[src/rtl/dr_async_pkg.sv]
// rtl/dr_async_pkg.sv - shared types, constants and dual-rail helpers
// Purpose: state enums for the dual-rail FIFO bridge and width-generic
//   dual-rail encode/decode/classify functions.
// Contents: in_state_t, out_state_t, DR_NULL, dr_encode, dr_decode,
//   dr_complete, dr_null, dr_illegal.
package dr_async_pkg;

  // Helpers work on a fixed maximum width; callers zero-extend their
  // vectors and pass the live width, so one function serves every WIDTH
  // up to DR_MAX_W.
  localparam int DR_MAX_W = 64;

  typedef logic [DR_MAX_W-1:0]   dr_word_t;
  typedef logic [2*DR_MAX_W-1:0] dr_rails_t;

  typedef enum logic {IN_WAIT, IN_ACK} in_state_t;
  typedef enum logic {OUT_SPACER, OUT_DATA} out_state_t;

  localparam dr_rails_t DR_NULL = '0;

  // Bit i: true rail at [2i+1], false rail at [2i].
  function automatic dr_rails_t dr_encode(input dr_word_t word, input int width);
    dr_rails_t r;
    r = DR_NULL;
    for (int i = 0; i < DR_MAX_W; i++) begin
      if (i < width) begin
        r[2*i+1] = word[i];
        r[2*i]   = ~word[i];
      end
    end
    return r;
  endfunction

  function automatic dr_word_t dr_decode(input dr_rails_t rails, input int width);
    dr_word_t w;
    w = '0;
    for (int i = 0; i < DR_MAX_W; i++) begin
      if (i < width) w[i] = rails[2*i+1];
    end
    return w;
  endfunction

  function automatic logic dr_complete(input dr_rails_t rails, input int width);
    logic ok;
    ok = 1'b1;
    for (int i = 0; i < DR_MAX_W; i++) begin
      if (i < width) ok = ok & (rails[2*i+1] ^ rails[2*i]);
    end
    return ok;
  endfunction

  function automatic logic dr_null(input dr_rails_t rails, input int width);
    logic z;
    z = 1'b1;
    for (int i = 0; i < DR_MAX_W; i++) begin
      if (i < width) z = z & ~rails[2*i+1] & ~rails[2*i];
    end
    return z;
  endfunction

  function automatic logic dr_illegal(input dr_rails_t rails, input int width);
    logic bad;
    bad = 1'b0;
    for (int i = 0; i < DR_MAX_W; i++) begin
      if (i < width) bad = bad | (rails[2*i+1] & rails[2*i]);
    end
    return bad;
  endfunction

endpackage

[src/rtl/sync_nff_vec.sv]
// rtl/sync_nff_vec.sv - N-bit, STAGES-deep flop synchroniser
// Purpose: bring asynchronous signals into the clk domain.
// Ports: clk, rst_n (async active-low, clears to 0), d[N-1:0] async in,
//   q[N-1:0] synchronised out.
module sync_nff_vec #(
  parameter int N      = 1,
  parameter int STAGES = 2
) (
  input  logic         clk,
  input  logic         rst_n,
  input  logic [N-1:0] d,
  output logic [N-1:0] q
);

  logic [N-1:0] chain [STAGES];

  always_ff @(posedge clk or negedge rst_n) begin
    if (!rst_n) begin
      for (int s = 0; s < STAGES; s++) chain[s] <= '0;
    end else begin
      chain[0] <= d;
      for (int s = 1; s < STAGES; s++) chain[s] <= chain[s-1];
    end
  end

  assign q = chain[STAGES-1];

endmodule

[src/rtl/dr_sync_fifo_buffer.sv]
// rtl/dr_sync_fifo_buffer.sv - dual-rail four-phase channel to clocked FIFO bridge
// Purpose: accept WIDTH-bit four-phase dual-rail words, queue DEPTH of them,
//   re-emit them on a four-phase dual-rail output channel.
// Ports: clk, rst_n (async active-low); data_in/ack_ant upstream channel;
//   data_out/ack_next downstream channel; level = stored entries;
//   err = sticky illegal-codeword flag.
module dr_sync_fifo_buffer
  import dr_async_pkg::*;
#(
  parameter int WIDTH       = 8,
  parameter int DEPTH       = 4,
  parameter int SYNC_STAGES = 2
) (
  input  logic                       clk,
  input  logic                       rst_n,
  input  logic [2*WIDTH-1:0]         data_in,
  output logic                       ack_ant,
  output logic [2*WIDTH-1:0]         data_out,
  input  logic                       ack_next,
  output logic [$clog2(DEPTH+1)-1:0] level,
  output logic                       err
);

  localparam int RW = 2 * WIDTH;
  localparam int LW = $clog2(DEPTH + 1);
  localparam int PW = $clog2(DEPTH);

  logic [RW-1:0]    rails_s;
  logic             ack_s;
  logic             complete, is_null, illegal, full;
  logic             push, pop;
  logic [WIDTH-1:0] mem [DEPTH];
  logic [PW-1:0]    wr_ptr, rd_ptr;

  in_state_t        in_state, in_state_nxt;
  out_state_t       out_state, out_state_nxt;
  logic             ack_ant_nxt, err_nxt;
  logic [RW-1:0]    data_out_nxt;
  logic [LW-1:0]    level_nxt;

  sync_nff_vec #(.N(RW), .STAGES(SYNC_STAGES)) u_sync_rails (
    .clk   (clk),
    .rst_n (rst_n),
    .d     (data_in),
    .q     (rails_s)
  );

  sync_nff_vec #(.N(1), .STAGES(SYNC_STAGES)) u_sync_ack (
    .clk   (clk),
    .rst_n (rst_n),
    .d     (ack_next),
    .q     (ack_s)
  );

  assign complete = dr_complete(dr_rails_t'(rails_s), WIDTH);
  assign is_null  = dr_null(dr_rails_t'(rails_s), WIDTH);
  assign illegal  = dr_illegal(dr_rails_t'(rails_s), WIDTH);
  // Registered level only: a pop in the same cycle does not make room.
  assign full     = (level == LW'(DEPTH));

  function automatic logic [PW-1:0] ptr_inc(input logic [PW-1:0] p);
    return (p == PW'(DEPTH - 1)) ? '0 : p + PW'(1);
  endfunction

  // Input channel FSM
  always_comb begin
    in_state_nxt = in_state;
    ack_ant_nxt  = ack_ant;
    err_nxt      = err | illegal;
    push         = 1'b0;
    case (in_state)
      IN_WAIT: begin
        if (complete && !full && !err) begin
          push         = 1'b1;
          ack_ant_nxt  = 1'b1;
          in_state_nxt = IN_ACK;
        end
      end
      IN_ACK: begin
        if (is_null) begin
          ack_ant_nxt  = 1'b0;
          in_state_nxt = IN_WAIT;
        end
      end
      default: in_state_nxt = IN_WAIT;
    endcase
  end

  // Output channel FSM; data_out moves between NULL and a full codeword
  // in one registered step so the receiver never sees a partial word.
  always_comb begin
    out_state_nxt = out_state;
    data_out_nxt  = data_out;
    pop           = 1'b0;
    case (out_state)
      OUT_SPACER: begin
        if (!ack_s && (level != '0)) begin
          data_out_nxt  = RW'(dr_encode(dr_word_t'(mem[rd_ptr]), WIDTH));
          out_state_nxt = OUT_DATA;
        end
      end
      OUT_DATA: begin
        if (ack_s) begin
          pop           = 1'b1;
          data_out_nxt  = RW'(DR_NULL);
          out_state_nxt = OUT_SPACER;
        end
      end
      default: out_state_nxt = OUT_SPACER;
    endcase
  end

  always_comb begin
    level_nxt = level;
    case ({push, pop})
      2'b10:   level_nxt = level + LW'(1);
      2'b01:   level_nxt = level - LW'(1);
      default: level_nxt = level;
    endcase
  end

  always_ff @(posedge clk or negedge rst_n) begin
    if (!rst_n) begin
      in_state  <= IN_WAIT;
      out_state <= OUT_SPACER;
      ack_ant   <= 1'b0;
      err       <= 1'b0;
      data_out  <= '0;
      level     <= '0;
      wr_ptr    <= '0;
      rd_ptr    <= '0;
    end else begin
      in_state  <= in_state_nxt;
      out_state <= out_state_nxt;
      ack_ant   <= ack_ant_nxt;
      err       <= err_nxt;
      data_out  <= data_out_nxt;
      level     <= level_nxt;
      if (push) wr_ptr <= ptr_inc(wr_ptr);
      if (pop)  rd_ptr <= ptr_inc(rd_ptr);
    end
  end

  // Storage needs no reset: entries are only read once counted in level.
  always_ff @(posedge clk) begin
    if (push) mem[wr_ptr] <= WIDTH'(dr_decode(dr_rails_t'(rails_s), WIDTH));
  end

endmodule

[config.mk]
export PLATFORM = ihp-sg13g2
export DESIGN_NAME = dr_sync_fifo_buffer
export DESIGN_NICKNAME = d
export VERILOG_FILES = /design/src/rtl/dr_async_pkg.sv /design/src/rtl/sync_nff_vec.sv /design/src/rtl/dr_sync_fifo_buffer.sv
export SDC_FILE = /design/constraint.sdc
export NUM_CORES = 1
export LEC_CHECK = 0
export BUFFER_PORTS_ARGS = -buffer_cell sg13g2_buf_4
export CAP_MARGIN = 20
export CORE_ASPECT_RATIO = 1.2
export CORE_MARGIN = 20
export CORE_UTILIZATION = 30
export CTS_CLUSTER_DIAMETER = 60
export DETAILED_ROUTE_END_ITERATION = 10
export GPL_ROUTABILITY_DRIVEN = 0
export GPL_TIMING_DRIVEN = 0
export MAX_ROUTING_LAYER = Metal4
export PLACE_DENSITY = 0.56
export SYNTH_ARGS = -nofsm -noshare
export SYNTH_HDL_FRONTEND = slang
export SYNTH_SLANG_ARGS = --single-unit
[constraint.sdc]
create_clock -name clk -period 2.7 [get_ports clk]
set_input_delay 0.135 -clock clk [delete_from_list [all_inputs] [get_ports clk]]
set_output_delay 0.135 -clock clk [all_outputs]
set_load 0.01 [all_outputs]
[ihp-sg13g2_excerpts/config.mk]
# Some lines of ihp-sg13g2/config.mk
# A value set with ?= is a default, which the design's own settings replace.
export DONT_USE_CELLS += \
sg13g2_lgcp_1 \
sg13g2_sighold \
sg13g2_slgcp_1 \
sg13g2_dfrbp_2
export CORE_MARGIN ?= 17.5
export PLACE_DENSITY ?= 0.65
export MIN_ROUTING_LAYER    ?= Metal2
export MAX_ROUTING_LAYER    ?= Metal5
[ihp-sg13g2_excerpts/tech.lef]
# Some lines of ihp-sg13g2/lef/sg13g2_tech.lef
LAYER Metal2
  TYPE ROUTING ;
  DIRECTION VERTICAL ;
  PITCH 0.48 ;
  WIDTH 0.20 ;
END Metal2
LAYER Metal3
  TYPE ROUTING ;
  DIRECTION HORIZONTAL ;
  PITCH 0.42 ;
  WIDTH 0.20 ;
END Metal3
LAYER Metal4
  TYPE ROUTING ;
  DIRECTION VERTICAL ;
  PITCH 0.48 ;
  WIDTH 0.20 ;
END Metal4
LAYER Metal5
  TYPE ROUTING ;
  DIRECTION HORIZONTAL ;
  PITCH 0.42 ;
  WIDTH 0.20 ;
END Metal5
# Some lines of ihp-sg13g2/lef/sg13g2_stdcell.lef
SITE CoreSite
  CLASS CORE ;
  SIZE 0.48 BY 3.78 ;
END CoreSite
[ihp-sg13g2_excerpts/setRC.tcl]
# Some lines of ihp-sg13g2/setRC.tcl
# Resistance in kohm and capacitance in pF, per um of wire. Final timing uses extracted values instead.
set_layer_rc -layer Metal2 -resistance 2.53519E-03 -capacitance 1.69121E-04
set_layer_rc -layer Metal3 -resistance 1.54329E-03 -capacitance 1.82832E-04
set_layer_rc -layer Metal4 -resistance 6.31424E-04 -capacitance 1.66454E-04
set_layer_rc -layer Metal5 -resistance 6.84051E-04 -capacitance 8.57431E-05
set_wire_rc -signal -resistance 2.07259E-03 -capacitance 1.73072E-04
set_wire_rc -clock -resistance 2.48603E-03 -capacitance 1.44812E-04
[ihp-sg13g2_excerpts/cells.lib]
/* An excerpt, not the whole library; the values are those that the flow read. Cells: for some kinds
   of gate, the type with the most instances after synthesis (run 1). It also covers part of the
   worst setup path after layout (run 1). Some of that path's arcs have their delay table, with only
   the index points near the path's slews and loads. Where several tables fit an arc's edges, the
   slowest sets its delay; tables that set no delay on this path are left out. Further tables are
   examples, with their first few index points only. Other cells, attributes and tables are omitted.
   */
/* ihp-sg13g2/lib/sg13g2_stdcell_typ_1p20V_25C.lib */
library (sg13g2_stdcell_typ_1p20V_25C) {
  delay_model : table_lookup;
  capacitive_load_unit (1,pf);
  leakage_power_unit : "1pW";
  time_unit : "1ns";
  voltage_unit : "1V";
  nom_temperature : 25;
  nom_voltage : 1.2;
  operating_conditions (sg13g2_stdcell_typ_1p20V_25C) {
    process : 1;
    temperature : 25;
    voltage : 1.2;
  }
  power_lut_template (POWER_7x7ds1) {
    variable_1 : input_transition_time;
    variable_2 : total_output_net_capacitance;
  }
  lu_table_template (TIMING_DELAY_7x7ds1) {
    variable_1 : input_net_transition;
    variable_2 : total_output_net_capacitance;
  }
  power_lut_template (passive_POWER_7x1ds1) {
    variable_1 : input_transition_time;
  }
  cell (sg13g2_a22oi_1) {
    area : 10.8486;
    pin (Y) {
      direction : "output";
      function : "!((A1*A2)+(B1*B2))";
      max_capacitance : 0.3;
      timing () {
        related_pin : "B1";
        timing_sense : negative_unate;
        timing_type : combinational;
        when : "(A1 * !A2)";
        cell_rise (TIMING_DELAY_7x7ds1) {
          index_1 ("0.0186, 0.0966, 0.174, 0.3294");
          index_2 ("0.001, 0.0234, 0.039");
          values ( \
            "0.0570122, 0.189285, 0.279486", \
            "0.0875936, 0.225227, 0.315707", \
            "0.108453, 0.259634, 0.350844", \
            "0.1374, 0.321113, 0.41991" \
          );
        }
      }
    }
    pin (A1) {
      direction : "input";
      capacitance : 0.00310361;
      rise_capacitance : 0.00308057;
      fall_capacitance : 0.00312665;
    }
    pin (A2) {
      direction : "input";
      capacitance : 0.00309569;
      rise_capacitance : 0.00314706;
      fall_capacitance : 0.00304433;
    }
    pin (B1) {
      direction : "input";
      capacitance : 0.00303787;
      rise_capacitance : 0.00317505;
      fall_capacitance : 0.0029007;
    }
    pin (B2) {
      direction : "input";
      capacitance : 0.00301539;
      rise_capacitance : 0.00307879;
      fall_capacitance : 0.002952;
    }
  }
  cell (sg13g2_buf_4) {
    area : 14.5152;
    pin (X) {
      direction : "output";
      function : "A";
      max_capacitance : 1.2;
      timing () {
        related_pin : "A";
        timing_sense : positive_unate;
        timing_type : combinational;
        cell_fall (TIMING_DELAY_7x7ds1) {
          index_1 ("0.0186, 0.0966, 0.174");
          index_2 ("0.001, 0.0936, 0.156");
          values ( \
            "0.0624446, 0.126646, 0.162059", \
            "0.0998451, 0.165055, 0.200625", \
            "0.124525, 0.191821, 0.227359" \
          );
        }
      }
    }
    pin (A) {
      direction : "input";
      capacitance : 0.00370215;
      rise_capacitance : 0.0038592;
      fall_capacitance : 0.00354511;
    }
  }
  cell (sg13g2_dfrbpq_1) {
    area : 48.9888;
    cell_leakage_power : 510.516;
    pin (Q) {
      direction : "output";
      function : "IQ";
      max_capacitance : 0.3;
      timing () {
        related_pin : "CLK";
        timing_sense : non_unate;
        timing_type : rising_edge;
        cell_fall (TIMING_DELAY_7x7ds1) {
          index_1 ("0.0186, 0.0966, 0.174");
          index_2 ("0.039, 0.0648");
          values ( \
            "0.243731, 0.300859", \
            "0.281603, 0.338701", \
            "0.306819, 0.363899" \
          );
        }
      }
    }
    pin (CLK) {
      direction : "input";
      capacitance : 0.00276968;
      rise_capacitance : 0.00296935;
      fall_capacitance : 0.00253673;
      internal_power () {
        rise_power (passive_POWER_7x1ds1) {
          index_1 ("0.0186, 0.0966");
          values ( \
            "0.0110468, 0.0106605" \
          );
        }
      }
    }
    pin (D) {
      direction : "input";
      capacitance : 0.00141962;
      rise_capacitance : 0.00140953;
      fall_capacitance : 0.00142972;
    }
    pin (RESET_B) {
      direction : "input";
      capacitance : 0.00508666;
      rise_capacitance : 0.00509659;
      fall_capacitance : 0.00507838;
    }
    ff (IQ,IQN) {
      clear : "RESET_B'";
      clocked_on : "CLK";
      next_state : "D";
    }
  }
  cell (sg13g2_mux2_1) {
    area : 18.144;
    cell_leakage_power : 246.339;
    pin (X) {
      direction : "output";
      function : "(!S*A0)+(S*A1)";
      max_capacitance : 0.3;
      internal_power () {
        related_pin : "S";
        rise_power (POWER_7x7ds1) {
          index_1 ("0.0186, 0.0966");
          index_2 ("0.001, 0.0234, 0.039");
          values ( \
            "0.00907677, 0.00945737, 0.00948487", \
            "0.00898543, 0.00934673, 0.00940513" \
          );
        }
      }
    }
    pin (A0) {
      direction : "input";
      capacitance : 0.00278055;
      rise_capacitance : 0.00282301;
      fall_capacitance : 0.00273808;
    }
    pin (A1) {
      direction : "input";
      capacitance : 0.00288461;
      rise_capacitance : 0.0029269;
      fall_capacitance : 0.00284232;
    }
    pin (S) {
      direction : "input";
      capacitance : 0.00505031;
      rise_capacitance : 0.00509659;
      fall_capacitance : 0.00500403;
    }
  }
  cell (sg13g2_nand2_1) {
    area : 7.2576;
    cell_leakage_power : 81.2456;
    pin (Y) {
      direction : "output";
      function : "!(A*B)";
      max_capacitance : 0.3;
    }
    pin (A) {
      direction : "input";
      capacitance : 0.00288593;
      rise_capacitance : 0.00292764;
      fall_capacitance : 0.00284422;
    }
    pin (B) {
      direction : "input";
      capacitance : 0.00297812;
      rise_capacitance : 0.00309603;
      fall_capacitance : 0.0028602;
    }
  }
  cell (sg13g2_nor2_1) {
    area : 7.2576;
    cell_leakage_power : 82.9235;
    pin (Y) {
      direction : "output";
      function : "!(A+B)";
      max_capacitance : 0.3;
    }
    pin (A) {
      direction : "input";
      capacitance : 0.00304068;
      rise_capacitance : 0.00301218;
      fall_capacitance : 0.00306918;
    }
    pin (B) {
      direction : "input";
      capacitance : 0.00291906;
      rise_capacitance : 0.00299277;
      fall_capacitance : 0.00284534;
    }
  }
  cell (sg13g2_nor4_2) {
    area : 21.7728;
    pin (Y) {
      direction : "output";
      function : "!(A+B+C+D)";
      max_capacitance : 0.6;
      timing () {
        related_pin : "D";
        timing_sense : negative_unate;
        timing_type : combinational;
        cell_rise (TIMING_DELAY_7x7ds1) {
          index_1 ("0.0186, 0.0966");
          index_2 ("0.001, 0.0468, 0.078");
          values ( \
            "0.0622659, 0.339914, 0.524625", \
            "0.0865372, 0.365531, 0.550956" \
          );
        }
      }
    }
    pin (A) {
      direction : "input";
      capacitance : 0.00575888;
      rise_capacitance : 0.00569235;
      fall_capacitance : 0.0058254;
    }
    pin (B) {
      direction : "input";
      capacitance : 0.00571716;
      rise_capacitance : 0.00569981;
      fall_capacitance : 0.0057345;
    }
    pin (C) {
      direction : "input";
      capacitance : 0.00567206;
      rise_capacitance : 0.00570015;
      fall_capacitance : 0.00564397;
    }
    pin (D) {
      direction : "input";
      capacitance : 0.00553397;
      rise_capacitance : 0.00571868;
      fall_capacitance : 0.00534926;
    }
  }
  cell (sg13g2_o21ai_1) {
    area : 9.072;
    cell_leakage_power : 126.64;
    pin (Y) {
      direction : "output";
      function : "!((A1+A2)*B1)";
      max_capacitance : 0.3;
    }
    pin (A1) {
      direction : "input";
      capacitance : 0.00337155;
      rise_capacitance : 0.00346418;
      fall_capacitance : 0.00327892;
    }
    pin (A2) {
      direction : "input";
      capacitance : 0.0033406;
      rise_capacitance : 0.00352754;
      fall_capacitance : 0.00315366;
    }
    pin (B1) {
      direction : "input";
      capacitance : 0.00320963;
      rise_capacitance : 0.00329962;
      fall_capacitance : 0.00311964;
    }
  }
  cell (sg13g2_or3_1) {
    area : 12.7008;
    pin (X) {
      direction : "output";
      function : "(A+B+C)";
      max_capacitance : 0.3;
      timing () {
        related_pin : "B";
        timing_sense : positive_unate;
        timing_type : combinational;
        cell_fall (TIMING_DELAY_7x7ds1) {
          index_1 ("0.174, 0.3294");
          index_2 ("0.001, 0.0234, 0.039");
          values ( \
            "0.177169, 0.254006, 0.292505", \
            "0.209146, 0.28931, 0.328312" \
          );
        }
      }
    }
    pin (A) {
      direction : "input";
      capacitance : 0.00259423;
      rise_capacitance : 0.00260481;
      fall_capacitance : 0.00258366;
    }
    pin (B) {
      direction : "input";
      capacitance : 0.00252763;
      rise_capacitance : 0.00256438;
      fall_capacitance : 0.00249088;
    }
    pin (C) {
      direction : "input";
      capacitance : 0.00240308;
      rise_capacitance : 0.00249939;
      fall_capacitance : 0.00230678;
    }
  }
}
**After elaboration in Yosys (flattened, before gate mapping)**

Memory sizes are Yosys's and may differ from the RTL's.
Cells that the tools add are included.

- Memories: 1
- Output and inout bits: 21
- Bits in registers: 61
- Word-level logic and storage cells: 128
- Bits in writable memories: 32

- Bitwise logic cells: 72
- Reductions and logical operators: 10
- Equal/unequal tests: 9
- Add/subtract/negate cells: 4
- Mux-type cells: 20

Memories:

| name | depth | bits a word | read ports | clocked after Yosys merged registers in | write ports | line | source |
|---|---|---|---|---|---|---|---|
| mem | 4 | 8 | 1 | 0 | 1 | dr_sync_fifo_buffer.sv:32 | `logic [WIDTH-1:0] mem [DEPTH];` |

Operators with widths:

| cell | number |
|---|---|
| 2-to-1 mux 16 bit | 2 |
| case mux 16 bit (2 select lines) | 1 |
| AND 1 bit | 30 |
| NOT 1 bit | 26 |
| 2-to-1 mux 1 bit | 11 |
| bitwise OR 1 bit | 8 |
| bitwise XOR 1 bit | 8 |
| equality test 2 bit, second input constant | 3 |
| != test 2 bit, second input constant | 3 |
| case mux 1 bit (2 select lines) | 3 |
| case mux 3 bit (2 select lines) | 1 |
| adder 2 x 1 -> 2 bit, second input constant | 2 |
| 2-to-1 mux 2 bit | 2 |
| AND reduction 2 bit | 2 |
| adder 3 x 1 -> 3 bit, second input constant | 1 |
| equality test 3 bit, second input constant | 1 |
| logical AND 1 bit | 3 |
| zero test 1 bit | 3 |
| nonzero test 3 bit | 1 |
| subtractor 3 x 1 -> 3 bit, second input constant | 1 |
| equality test 2 x 1 -> 1 bit, second input constant | 1 |
| != test 2 x 1 -> 1 bit, second input constant | 1 |
| nonzero test 2 bit | 1 |

**Depth between registers and ports, before layout**

Gate-level depths: netlist (run 1).

- Depth after elaboration: 18
- Depth in mapped cells: 6
- Depth with buffers taken out: 5

**Cells and area by module**

Synthesis (run 1) repeated with hierarchy kept, for this count alone.

- Cells, all modules: 270
- Area, all modules: 6716.8 sq um

By module, submodules not included:

| module | instances | seq. area each (sq um) | cells each | area each (sq um) |
|---|---|---|---|---|
| dr_sync_fifo_buffer | 1 | 2890.3 | 220 | 4935.1 |
| sync_nff_vec (u_sync_rails) | 1 | 1567.6 | 48 | 1683.8 |
| sync_nff_vec (u_sync_ack) | 1 | 98.0 | 2 | 98.0 |

**Least setup slack after synthesis (run 1)**

No wires, ideal clock.

- Kind: reg-to-reg
- Start point: register u_sync_rails.chain (netlist bit u_sync_rails.q[5])
- End point: memory mem[0][0]
- Setup slack: 1271 ps
- Data arrival time: 1307 ps
- Required time: 2578 ps
- Period minus slack after synthesis: 1429 ps
- Stages on the path, launching flop included: 7
- Path buffers: 1
- Path through: dfrbpq_1 -> a22oi_1 -> nand4_1 -> or3_1 -> buf_4 -> nor4_2 -> mux2_1

- Word-level cells in the longest chain between the ends: 13

RTL lines:

| item | line | source |
|---|---|---|
| start, declared | sync_nff_vec.sv:15 | `logic [N-1:0] chain [STAGES];` |
| bitwise XOR 1 bit | dr_async_pkg.sv:47 | `if (i < width) ok = ok & (rails[2*i+1] ^ rails[2*i]);` |
| AND 1 bit (6 in series) | dr_async_pkg.sv:47 |  |
| logical AND 1 bit (2 in series) | dr_sync_fifo_buffer.sv:73 | `if (complete && !full && !err) begin` |
| 2-to-1 mux 1 bit | dr_sync_fifo_buffer.sv:73 |  |
| 2-to-1 mux 1 bit | dr_sync_fifo_buffer.sv:71 | `case (in_state)` |
| 2-to-1 mux 1 bit | dr_sync_fifo_buffer.sv:146 | `if (push) mem[wr_ptr] <= WIDTH'(dr_decode(dr_rails_t'(rails_s), WIDTH));` |
| 2-to-1 mux 1 bit (not written as such) | dr_sync_fifo_buffer.sv:146 |  |
| end, declared | dr_sync_fifo_buffer.sv:32 |  |

No other way between the ends.

**Worst setup path after layout (run 1)**

- Start point: register u_sync_rails.chain (netlist bit u_sync_rails.q[7])
- End point: memory mem[3][2]

- Word-level cells in the longest chain between the ends: 12

RTL lines:

| item | line |
|---|---|
| bitwise XOR 1 bit | dr_async_pkg.sv:47 |
| AND 1 bit (5 in series) | dr_async_pkg.sv:47 |
| logical AND 1 bit (2 in series) | dr_sync_fifo_buffer.sv:73 |
| 2-to-1 mux 1 bit | dr_sync_fifo_buffer.sv:73 |
| 2-to-1 mux 1 bit | dr_sync_fifo_buffer.sv:71 |
| 2-to-1 mux 1 bit | dr_sync_fifo_buffer.sv:146 |
| 2-to-1 mux 1 bit (not written as such) | dr_sync_fifo_buffer.sv:146 |

No other way between the ends.

**Cells and area after synthesis (run 1), for the excerpt's cell types**

Cells by type:

| library cell | number | total area (sq um) |
|---|---|---|
| dfrbpq_1 | 93 | 4556.0 |
| mux2_1 | 32 | 580.6 |
| o21ai_1 | 14 | 127.0 |
| nand2_1 | 14 | 101.6 |
| nor2_1 | 13 | 94.3 |
| nor4_2 | 4 | 87.1 |
| a22oi_1 | 3 | 32.5 |
| or3_1 | 2 | 25.4 |
| buf_4 | 1 | 14.5 |
| other types (16) | 76 | 958.0 |
| all cells | 252 | 6577.1 |

**Cell delays on the worst setup path of the routed design (run 1)**

With extracted wires. A load is pins plus wire; the timer also models wire resistance, so a delay can differ from the table's value at that load.

- Kind: reg-to-reg
- Clock arrival at the launching flip-flop: 0.2916 ns

Arcs:

| library cell | pins | transitions | wire delay to the input (ns) | input slew (ns) | output load (pF) | arc delay (ns) |
|---|---|---|---|---|---|---|
| dfrbpq_1 | CLK -> Q | rise -> fall | 0.0000 | 0.0278 | 0.0418 | 0.2539 |
| a22oi_1 | B1 -> Y | fall -> rise | 0.0008 | 0.1328 | 0.0042 | 0.1182 |
| nand4_1 | A -> Y | rise -> fall | 0.0000 | 0.0907 | 0.0270 | 0.2950 |
| or3_1 | B -> X | fall -> fall | 0.0006 | 0.3173 | 0.0046 | 0.2195 |
| buf_4 | A -> X | fall -> fall | 0.0000 | 0.0437 | 0.0441 | 0.1041 |
| nor4_2 | D -> Y | fall -> rise | 0.0007 | 0.0476 | 0.0709 | 0.4916 |
| mux2_1 | S -> X | rise -> fall | 0.0006 | 0.6297 | 0.0037 | 0.2747 |

- Data arrival time: 2.0515 ns
- Required time: 2.8701 ns
- Setup slack: 0.8187 ns

==> impl_metrics.toml, run 1 <==
[outcome]
outcome = "finished, violations left"
violations = "fanout limit"

[power]
power_switching_uw = 622
clkPwrFrac_pct = 34.2
max-vdd-ir-drop_mv = 2.81
p_int_uw = 3130
combPwrFrac_pct = 11.5
pwr-share-seq_pct = 54.2
p_sw_share_pct = 16.6
p_leak_uw = 0.871
cellPowerDensity_nw_per_um2 = 439

[drt]
drt_iter0_drc = 66
vias_per_cell = 6.00
routed_wl_mm = 10.4
via_count = 2263
wire_per_inst_um = 27.7
drt.antenna.violating_nets = 0
first_pass_iters = 4
drc = 0

[setup_path]
cp_num_cells = 6
worst_setup_path_end_kind = "flip-flop"
crit_buf_inv = 1
arrival_ns = 2.05
path_delay_family = "simple AND/OR/NAND/NOR gates"
start_kind = "flip-flop"
path_max_fanout = 8
crit_start = "u_sync_rails.q[7]"
worst_r2r_endpoint = "mem[3][2]"
cpPeakStageDelay_ns = 0.49
reg2reg_depth = 6
cp_cell_sequence = "a22oi_1 -> nand4_1 -> or3_1 -> buf_4 -> nor4_2 -> mux2_1"
crit_required_ns = 2.87
criticalPathCategory = "reg2reg"
ff2ff_setup_slack_ns = 0.82
r2r-start = "u_sync_rails.q[7]"
slowest_stage = "nor4_2"
crit_end = "mem[3][2]"

[sta]
rsz0062_at_grt = "false"
finClkSkew_ns = 0.00574
finalCritPeriodShare_pct = 69.7
hold_viol = 0
fanout_violations = 1
min_period_ns = 1.88
drv_slew = 0
slew_headroom_pct = 74.9
fin_tns_setup_ns = 0
worstMarginPinSlew_ns = 0.630
finalSetupViolCount = 0
fmax_mhz = 532
setup_ws_ns = 0.819

[global_route]
busiest_layer = "Metal2"
grtUsagemetal4_pct = 0
grt_max_degree = 17
metal3_usage_pct = 6.55
grt.overflow.total = 0
grt_use_metal2_pct = 10.6
first_global_vias = 2450
grt.total_usage_pct = 5.79
grt_pass1_wl_mm = 16.4
antenna_found_initial = 0

[synthesis]
ys_seq_area_share_pct = 69.3
synth-seq-cells = 93
ys.flop_type = "dfrbpq_1"
synth_top_area_cell = "dfrbpq_1"
synth_top_area_share_pct = 69.3
synthTopCellsByArea = "dfrbpq_1 69%, mux2_1 8.8%, mux4_1 4.6%"
synth_area_um2 = 6580
ys_types = 25
syn_avg_cell_area_um2 = 26.1
synth-warning-count = 1
synthCells = 252

[placement]
place_ws_ns = 0.839
dpl.cell_count = 340
hpwl_mm = 7.73
port_buffers = 39

[clock_tree]
cts_tree = "done"
cts_setup_buffers = 0
clock_path_buffers = 2
cts_root_buf = "buf_8"
clk_latency_ns = 0.29
htree_levels = 4
cts_buffers = 17
clock_sinks = 93
path_clk_slew_ns = 0.03
cts.repair.resized = 0

[cells_and_area]
diodes = 0
syn2layout_area_growth_pct = 29.9
fin_cells = 377
finalNetCount = 395
drive_gt1_share_pct = 16.2
fillCellCount = 1254
utilization_pct = 39.9

[die]
nWellTaps = 0
io-pin-count = 40
die_height_um = 202
start_util_pct = 30.7
dieArea_um2 = 35400
core_um2 = 21400
num_rows = 42
die_x_um = 175

[worst_hold_path]
timing.hold.worst.class = "reg2reg"

[run]
max-cap-violations = 0
[state kept, by name (all words and copies together), names as in the netlist]
signal and count:
u_sync_rails.chain 16, level 3, out_state 1, rd_ptr 2, in_state 1, u_sync_rails.q 16
err 1, wr_ptr 2, data_out 16, u_sync_ack.chain 1, ack_ant 1, u_sync_ack.q 1
mem 32
[logic make-up (layout without fill, tap and decap cells)]
family / count (synthesis) / after routing / synth area share (%)
flops: 93 / 93 / 69.3
simple gates: 63 / 63 / 9.27
mux: 40 / 40 / 13.5
compound gates: 31 / 31 / 4.58
buf+inv: 17 / 111 / 1.77
xor+xnor: 7 / 7 / 1.54
other cells: 1 / 32 / 0.110
[power by group through the flow]
| stage | Sequential, uW | Clock, uW | Combinational, uW |
|---|---|---|---|
| floorplan | 2050 | 0 | 250 |
| global placement | 2050 | 0 | 405 |
| detailed placement | 2050 | 0 | 423 |
| CTS | 2040 | 1310 | 440 |
| global route | 2050 | 1360 | 467 |
| finish | 2040 | 1290 | 432 |
[layer usage]
layer   routed length, um  up-vias
Metal3               4660       21
Metal2               5640     1033
Metal5                  0        -
Metal1                  -     1209
Metal4                148        0
[final cells by class]
class                           count  area, um^2  area share, %
Sequential cell                    93        4560           53.3
Multi-Input combinational cell    141        1900           22.2
Timing Repair Buffer               74         974           11.4
Clock buffer                       17         749           8.77
Tie cell                           32         232           2.72
Buffer                              9        72.6          0.850
Inverter                            8        43.5          0.510
Clock inverter                      3        16.3          0.191
[how the worst min path moves through the flow]
stage                                       from                  end  cells past startpoint
after floorplan                         ack_next  u_sync_ack.chain[1]                      0
after global placement    u_sync_rails.chain[31]   u_sync_rails.q[15]                      0
after detailed placement  u_sync_rails.chain[27]   u_sync_rails.q[11]                      0
after CTS                 u_sync_rails.chain[23]    u_sync_rails.q[7]                      0
after global routing      u_sync_rails.chain[21]    u_sync_rails.q[5]                      0
final                     u_sync_rails.chain[27]   u_sync_rails.q[11]                      0
[stage by stage]
step,power (uW),hold WS [ns],cell area (um^2)
floorplan,2300,0.167,6800
global placement,2460,0.185,7370
detailed placement,2480,0.184,7500
CTS,3790,0.192,8540
global route,3880,0.193,8540
finish,3750,0.192,8540
[cells in the final DEF, fill, tap and decap left out]
cell,synthesis,routed
tiehi,1,32
nor4_2,4,4
a21oi_1,11,11
nand4_1,3,3
nor2_1,13,13
nor4_1,4,4
or3_1,2,2
inv_1,8,11
and2_1,2,2
buf_1,8,26
mux4_1,8,8
o21ai_1,14,14
dlygate4sd3_1,0,17
buf_4,1,40
mux2_1,32,32
a221oi_1,2,2
a22oi_1,3,3
xnor2_1,7,7
dfrbpq_1,93,93
nand2_1,14,14
and3_1,3,3
buf_8,0,1
nand3_1,12,12
nor3_1,4,4
a21o_1,1,1
buf_16,0,16
or2_1,1,1
and4_1,1,1
[synthesized netlist by cell type (2+ instances only)]
cell / n
mux4_1: 8
inv_1: 8
buf_1: 8
nor4_1: 4
nand3_1: 12
o21ai_1: 14
and2_1: 2
a21oi_1: 11
or3_1: 2
nand2_1: 14
and3_1: 3
nand4_1: 3
xnor2_1: 7
dfrbpq_1: 93
a221oi_1: 2
nor4_2: 4
a22oi_1: 3
nor3_1: 4
mux2_1: 32
nor2_1: 13
[timing repair]
item / 4_1_cts / 5_1_grt
hold buffers: 17 / 0
endpoints found under the hold margin: 17 / 0
setup endpoints to repair: 0 / 0
(Power assumes the default switching activity.)
==> run 2, diff against run 1 <==
--- a/config.mk
+++ b/config.mk
@@ -5,6 +5,7 @@
 export SDC_FILE = /design/constraint.sdc
 export NUM_CORES = 1
 export LEC_CHECK = 0
+export ABC_AREA = 1
 export BUFFER_PORTS_ARGS = -buffer_cell sg13g2_buf_4
 export CAP_MARGIN = 20
 export CORE_ASPECT_RATIO = 1.2
@@ -15,7 +16,7 @@
 export GPL_ROUTABILITY_DRIVEN = 0
 export GPL_TIMING_DRIVEN = 0
 export MAX_ROUTING_LAYER = Metal4
-export PLACE_DENSITY = 0.56
+export PLACE_DENSITY = 0.55
 export SYNTH_ARGS = -nofsm -noshare
 export SYNTH_HDL_FRONTEND = slang
 export SYNTH_SLANG_ARGS = --single-unit
==> constraint.sdc (replaced) <==
create_clock -name clk -period 1.8 [get_ports clk]
set_input_delay 0.09 -clock clk [delete_from_list [all_inputs] [get_ports clk]]
set_output_delay 0.09 -clock clk [all_outputs]
set_load 0.01 [all_outputs]
==> run 2 against run 1 <==
Net effect: the run still ends with fanout limit unresolved; first-iteration DRC count up 6.1%; critical path depth rose by 6; flip-flop and latch count unchanged; clock skew is 0.0073 ns higher; synthesized cell count rose by 46%; synthesized area grew 5.7%.
==> impl_metrics.toml, run 2 <==
[outcome]
outcome = "finished, violations left"
violations = "fanout limit"

[global_route]
grt.total_usage_pct = 6.15
grt_max_degree = 17
first_global_vias = 2911
grt_pass1_wl_mm = 18.4
grt.overflow.total = 0
antenna_found_initial = 0

[placement]
port_buffers = 39
place_ws_ns = 0.0988
hpwl_mm = 8.69

[power]
max-vdd-ir-drop_mv = 8.36
cellPowerDensity_nw_per_um2 = 672
p_int_uw = 4870
power_switching_uw = 1190
pwr-share-seq_pct = 53.1
p_leak_uw = 0.910
finalPower_uw = 6060
p_sw_share_pct = 19.6
combPwrFrac_pct = 14.9
clkPwrFrac_pct = 32.0

[setup_path]
cp_num_cells = 12
slowest_stage = "dfrbpq_1"
cp_cell_sequence = "nor2_2 -> nor2_1 -> nand2_1 -> nor2_1 -> nand3_1 -> buf_4 -> nor3_2 -> buf_8 -> buf_8 -> buf_1 -> nand2_2 -> o21ai_1"
crit_end = "mem[0][5]"
crit_buf_inv = 4
arrival_ns = 1.73
crit_start = "u_sync_rails.q[13]"
path_delay_family = "simple AND/OR/NAND/NOR gates"
r2r-start = "u_sync_rails.q[13]"
cpPeakStageDelay_ns = 0.29
reg2reg_depth = 12
ff2ff_setup_slack_ns = 0.23
worst_r2r_endpoint = "mem[0][5]"
crit_required_ns = 1.96
worst_setup_path_end_kind = "flip-flop"
start_kind = "flip-flop"
path_max_fanout = 8
criticalPathCategory = "reg2reg"

[synthesis]
ys_types = 27
ys_seq_area_share_pct = 65.5
synthCells = 369
synth_area_um2 = 6950
synth_commonest_cells = "93 x dfrbpq_1, 68 x o21ai_1, 51 x inv_1"
synth_top_area_cell = "dfrbpq_1"
synth_most_common_cell = "dfrbpq_1"
syn_avg_cell_area_um2 = 18.8
synthTopCellsByArea = "dfrbpq_1 66%, o21ai_1 8.9%, nand2_1 4.7%"
ys.flop_type = "dfrbpq_1"
synth_top_area_share_pct = 65.5
synth-warning-count = 1
synth-seq-cells = 93

[drt]
wl_metal3_mm = 5.08
drt_iter0_drc = 70
wire_per_inst_um = 22.4
wl_metal4_um = 132
wirelength_metal2_mm = 6.04
via_count = 2653
vias_per_cell = 5.27
drt.antenna.violating_nets = 0
highest_layer = "Metal4"
drc = 0
routed_wl_mm = 11.2
first_pass_iters = 4

[clock_tree]
clock_path_buffers = 2
clock_sinks = 93
htree_levels = 4
cts_buffers = 17
path_clk_slew_ns = 0.03
cts_tree = "done"
clk_latency_ns = 0.30
cts_root_buf = "buf_8"

[die]
num_rows = 43
start_util_pct = 30.8
io-pin-count = 40
core_um2 = 22500
die_height_um = 207
nWellTaps = 0
dieArea_um2 = 37000
die_x_um = 179

[cells_and_area]
fillCellCount = 1367
final_cell_mix = "93 x dfrbpq_1, 68 x o21ai_1, 54 x inv_1, 45 x nand2_1, 40 x buf_4"
regMostFlops = "mem"
finalNetCount = 521
syn2layout_area_growth_pct = 29.7
diodes = 0
layout_commonest_cell = "dfrbpq_1"
largest_reg_flops = 32
multiInputGateArea_um2 = 1920
regArea_um2 = 4560
drive_gt1_share_pct = 18.9
utilization_pct = 40.0

[sta]
finalCritPeriodShare_pct = 87.2
slew_headroom_pct = 86.8
setup_ws_ns = 0.230
fanout_violations = 1
fin_tns_setup_ns = 0
finClkSkew_ns = 0.0130
worstMarginPinSlew_ns = 0.331
fmax_mhz = 637
finalSetupViolCount = 0
drv_slew = 0
min_period_ns = 1.57
rsz0062_at_grt = "false"
hold_viol = 0

[run]
max-cap-violations = 0

[worst_hold_path]
timing.hold.worst.class = "in2async"
-- run 2: cell count changes after synthesis, moves of 7 or more --
cell | before | now
o21ai_1 | 14 | 68
inv_1 | 8 | 51
mux2_1 | 32 | 0
nand2_1 | 14 | 45
nand2_2 | 0 | 14
nor2b_1 | 0 | 9
mux4_1 | 8 | 0
a21oi_1 | 11 | 18
-- run 2: worst reg2reg max path, stage delays in order (launching register included) --
cell      delay [ns]
dfrbpq_1        0.29
nor2_2          0.11
nor2_1          0.08
nand2_1         0.07
nor2_1          0.07
nand3_1         0.09
buf_4           0.12
nor3_2          0.11
buf_8           0.11
buf_8           0.07
buf_1           0.20
nand2_2         0.08
o21ai_1         0.05
-- run 2: cells by family (layout without fill, tap and decap cells) --
| group | count (synthesis) | after routing | share of synthesized area (%) |
|---|---|---|---|
| compound gates | 89 | 89 | 11.7 |
| xor+xnor | 8 | 8 | 1.67 |
| buf+inv | 67 | 170 | 6.73 |
| flops | 93 | 93 | 65.5 |
| other cells | 1 | 32 | 0.104 |
| simple gates | 111 | 111 | 14.2 |
-- run 2: metal layers --
layer	GRT usage [%]	up-vias
Metal1	-	1486
Metal4	0	0
Metal3	7.26	26
Metal5	-	-
Metal2	10.9	1141
-- run 2: power by group through the flow --
stage	Clock [uW]	Combinational, uW	Sequential [uW]
after floorplan	0	411	3260
after global placement	0	842	3240
after detailed placement	0	896	3240
after CTS	1990	924	3220
after global routing	2060	1010	3240
final	1940	904	3220
-- run 2: worst min path at each step --
stage	slack (ns)	cells after the start	endpoint	start
final	0.14	2	wr_ptr[1]	rst_n
after global routing	0.14	2	wr_ptr[1]	rst_n
after CTS	0.14	2	wr_ptr[1]	rst_n
after detailed placement	0.18	1	u_sync_rails.chain[22]	data_in[6]
after global placement	0.18	1	u_sync_rails.chain[20]	data_in[4]
after floorplan	0.12	0	u_sync_ack.chain[1]	ack_next
-- run 2: through the flow --
stage	instance area, um^2	hold slack, ns	std cells
final	9020	0.138	503
after CTS	8950	0.137	498
after detailed placement	7910	0.182	461
after floorplan	7180	0.122	400
after global placement	7750	0.182	439
after global routing	9020	0.138	503
-- run 2: area by class of cell --
type | count | share of cell area (%)
Clock inverter | 3 | 0.181
Multi-Input combinational cell | 208 | 21.3
Clock buffer | 17 | 8.31
Inverter | 55 | 3.40
Tie cell | 32 | 2.58
Sequential cell | 93 | 50.5
Buffer | 12 | 1.79
Timing Repair Buffer | 83 | 11.9
-- run 2: repair_timing --
action / 4_1_cts / 5_1_grt
gates resized for setup: 0 / 0
setup endpoints to repair: 0 / 6
setup buffers: 0 / 5
hold endpoints to repair: 17 / 0
hold buffers: 17 / 0
==> run 3, diff against run 2 <==
--- a/config.mk
+++ b/config.mk
@@ -17,6 +17,7 @@
 export GPL_TIMING_DRIVEN = 0
 export MAX_ROUTING_LAYER = Metal4
 export PLACE_DENSITY = 0.55
+export RECOVER_POWER = 50
 export SYNTH_ARGS = -nofsm -noshare
 export SYNTH_HDL_FRONTEND = slang
 export SYNTH_SLANG_ARGS = --single-unit
==> run 3 against run 2 <==
Net effect: the flow still finishes with violations (fanout limit); clock power about the same; sequential share of layout area is the same; global-route usage is the same; sequential power hardly changed; non-clock buffer count did not move; hold slack better by 0.052 ns; clock-buffer cell count did not move; flip-flop and latch count stayed put; clock skew about the same; largest power group unchanged.
==> impl_metrics.toml, run 3 (synthesis results as in run 2) <==
[setup_path]
path_max_fanout = 8
cpPeakStageDelay_ns = 0.29
cp_cell_sequence = "nor2_2 -> nor2_1 -> nand2_1 -> nor2_1 -> nand3_1 -> buf_4 -> nor3_2 -> buf_8 -> buf_8 -> buf_1 -> nand2_2 -> o21ai_1"
start_kind = "flip-flop"
arrival_ns = 1.74
ff2ff_setup_slack_ns = 0.22
criticalPathCategory = "reg2reg"
worst_setup_path_end_kind = "flip-flop"
crit_required_ns = 1.96
slowest_stage = "dfrbpq_1"
path_delay_family = "simple AND/OR/NAND/NOR gates"
crit_buf_inv = 4

[sta]
rsz0062_at_grt = "false"
drv_slew = 0
fin_tns_setup_ns = 0
finalSetupViolCount = 0
worstMarginPinSlew_ns = 0.331
hold_viol = 0
final.hold.worst_slack_ns = 0.190
fmax_mhz = 635
finClkSkew_ns = 0.0130
fanout_violations = 1
finalCritPeriodShare_pct = 87.5
slew_headroom_pct = 86.8
min_period_ns = 1.58

[drt]
drt.antenna.violating_nets = 0
vias_per_cell = 5.26
first_pass_iters = 4
wire_per_inst_um = 22.3
drt_iter0_drc = 58
via_count = 2648
routed_wl_mm = 11.2
drc = 0

[die]
dieArea_um2 = 37000
die_height_um = 207
start_util_pct = 30.8
num_rows = 43
nWellTaps = 0
die_x_um = 179
core_um2 = 22500
io-pin-count = 40

[clock_tree]
cts_buffers = 17
cts_tree = "done"
cts_root_buf = "buf_8"
cts.repair.resized = 0
clock_path_buffers = 2
clock_sinks = 93
path_clk_slew_ns = 0.03
htree_levels = 4
clk_latency_ns = 0.30

[run]
max-cap-violations = 0

[global_route]
grt_max_degree = 17
grt_pass1_wl_mm = 18.4
first_global_vias = 2911
grtUsagemetal4_pct = 0
grt.overflow.total = 0
grt_use_metal2_pct = 10.9
antenna_found_initial = 0
metal3_usage_pct = 7.26
busiest_layer = "Metal2"
grt.total_usage_pct = 6.15

[worst_hold_path]
timing.hold.worst.class = "reg2reg"

[power]
p_leak_uw = 0.907
max-vdd-ir-drop_mv = 8.36
cellPowerDensity_nw_per_um2 = 672

[cells_and_area]
final_cell_mix = "93 x dfrbpq_1, 68 x o21ai_1, 54 x inv_1, 45 x nand2_1, 32 x tiehi"
finalNetCount = 521
diodes = 0
layout_commonest_cell = "dfrbpq_1"
largest_reg_flops = 32
regMostFlops = "mem"
drive_gt1_share_pct = 15.3
syn2layout_area_growth_pct = 29.7

[placement]
port_buffers = 39
hpwl_mm = 8.69

[outcome]
violations = "fanout limit"
outcome = "finished, violations left"
==> run 3: layer usage <==
layer | wire (um) | share of wire, % | vias up
Metal1 | - | - | 1487
Metal2 | 6080 | 54 | 1135
Metal3 | 5060 | 45 | 26
Metal4 | 99 | 0.88 | 0
Metal5 | 0 | 0 | -
==> run 3: cell type report <==
class | instances | area [um^2]
plain buffers | 12 | 161
flip-flops and latches | 93 | 4560
repair buffers | 83 | 1070
inverters | 55 | 307
clock buffers | 17 | 749
fillers | 1367 | 13500
clock inverters | 3 | 16.3
multi-input cells | 208 | 1920
tie cells | 32 | 232
==> run 3: report_power, final <==
group / total, uW / internal, uW / switching, uW
Clock: 1940 / 1330 / 606
Combinational: 898 / 413 / 485
Sequential: 3220 / 3120 / 99.4
==> run 3: worst reg2reg max path: cells and delay by family, from the launching register on <==
family                 cells  stage delay (ns)
AOI/OAI and AO/OA          1             0.05
buffers and inverters      4             0.51
DFF                        1             0.29
and+or+nand+nor            7             0.61
==> run 3: through the flow <==
stage | cell area (um^2) | total power (uW) | setup slack, ns | utilization (%) | cells
3_5_place_dp | 7910 | 4140 | 0.0988 | 35.1 | 461
2_1_floorplan | 7180 | 3670 | 0.607 | - | 400
4_1_cts | 8950 | 6140 | 0.0777 | 39.7 | 498
6_report | 9020 | 6060 | 0.224 | 40.0 | 503
3_3_place_gp | 7750 | 4080 | 0.368 | 34.4 | 439
5_1_grt | 9020 | 6310 | 0.0730 | 40.0 | 503
==> run 3: worst paths after layout <==
kind                                      from                 to  cells after the start
min in group asynchronous                rst_n          wr_ptr[1]                      2
setup / recovery            u_sync_rails.q[13]          mem[0][5]                     12
hold / removal             u_sync_ack.chain[1]       u_sync_ack.q                      0
setup reg to reg            u_sync_rails.q[13]          mem[0][5]                     12
max in group asynchronous                rst_n  u_sync_rails.q[2]                      4
hold reg to reg            u_sync_ack.chain[1]       u_sync_ack.q                      0
==> run 3: repair_timing <==
| item | in CTS | in global routing |
|---|---|---|
| hold buffers | 17 | 0 |
| setup endpoints to repair | 0 | 6 |
| setup buffers | 0 | 5 |
| endpoints found under the hold margin | 17 | 0 |
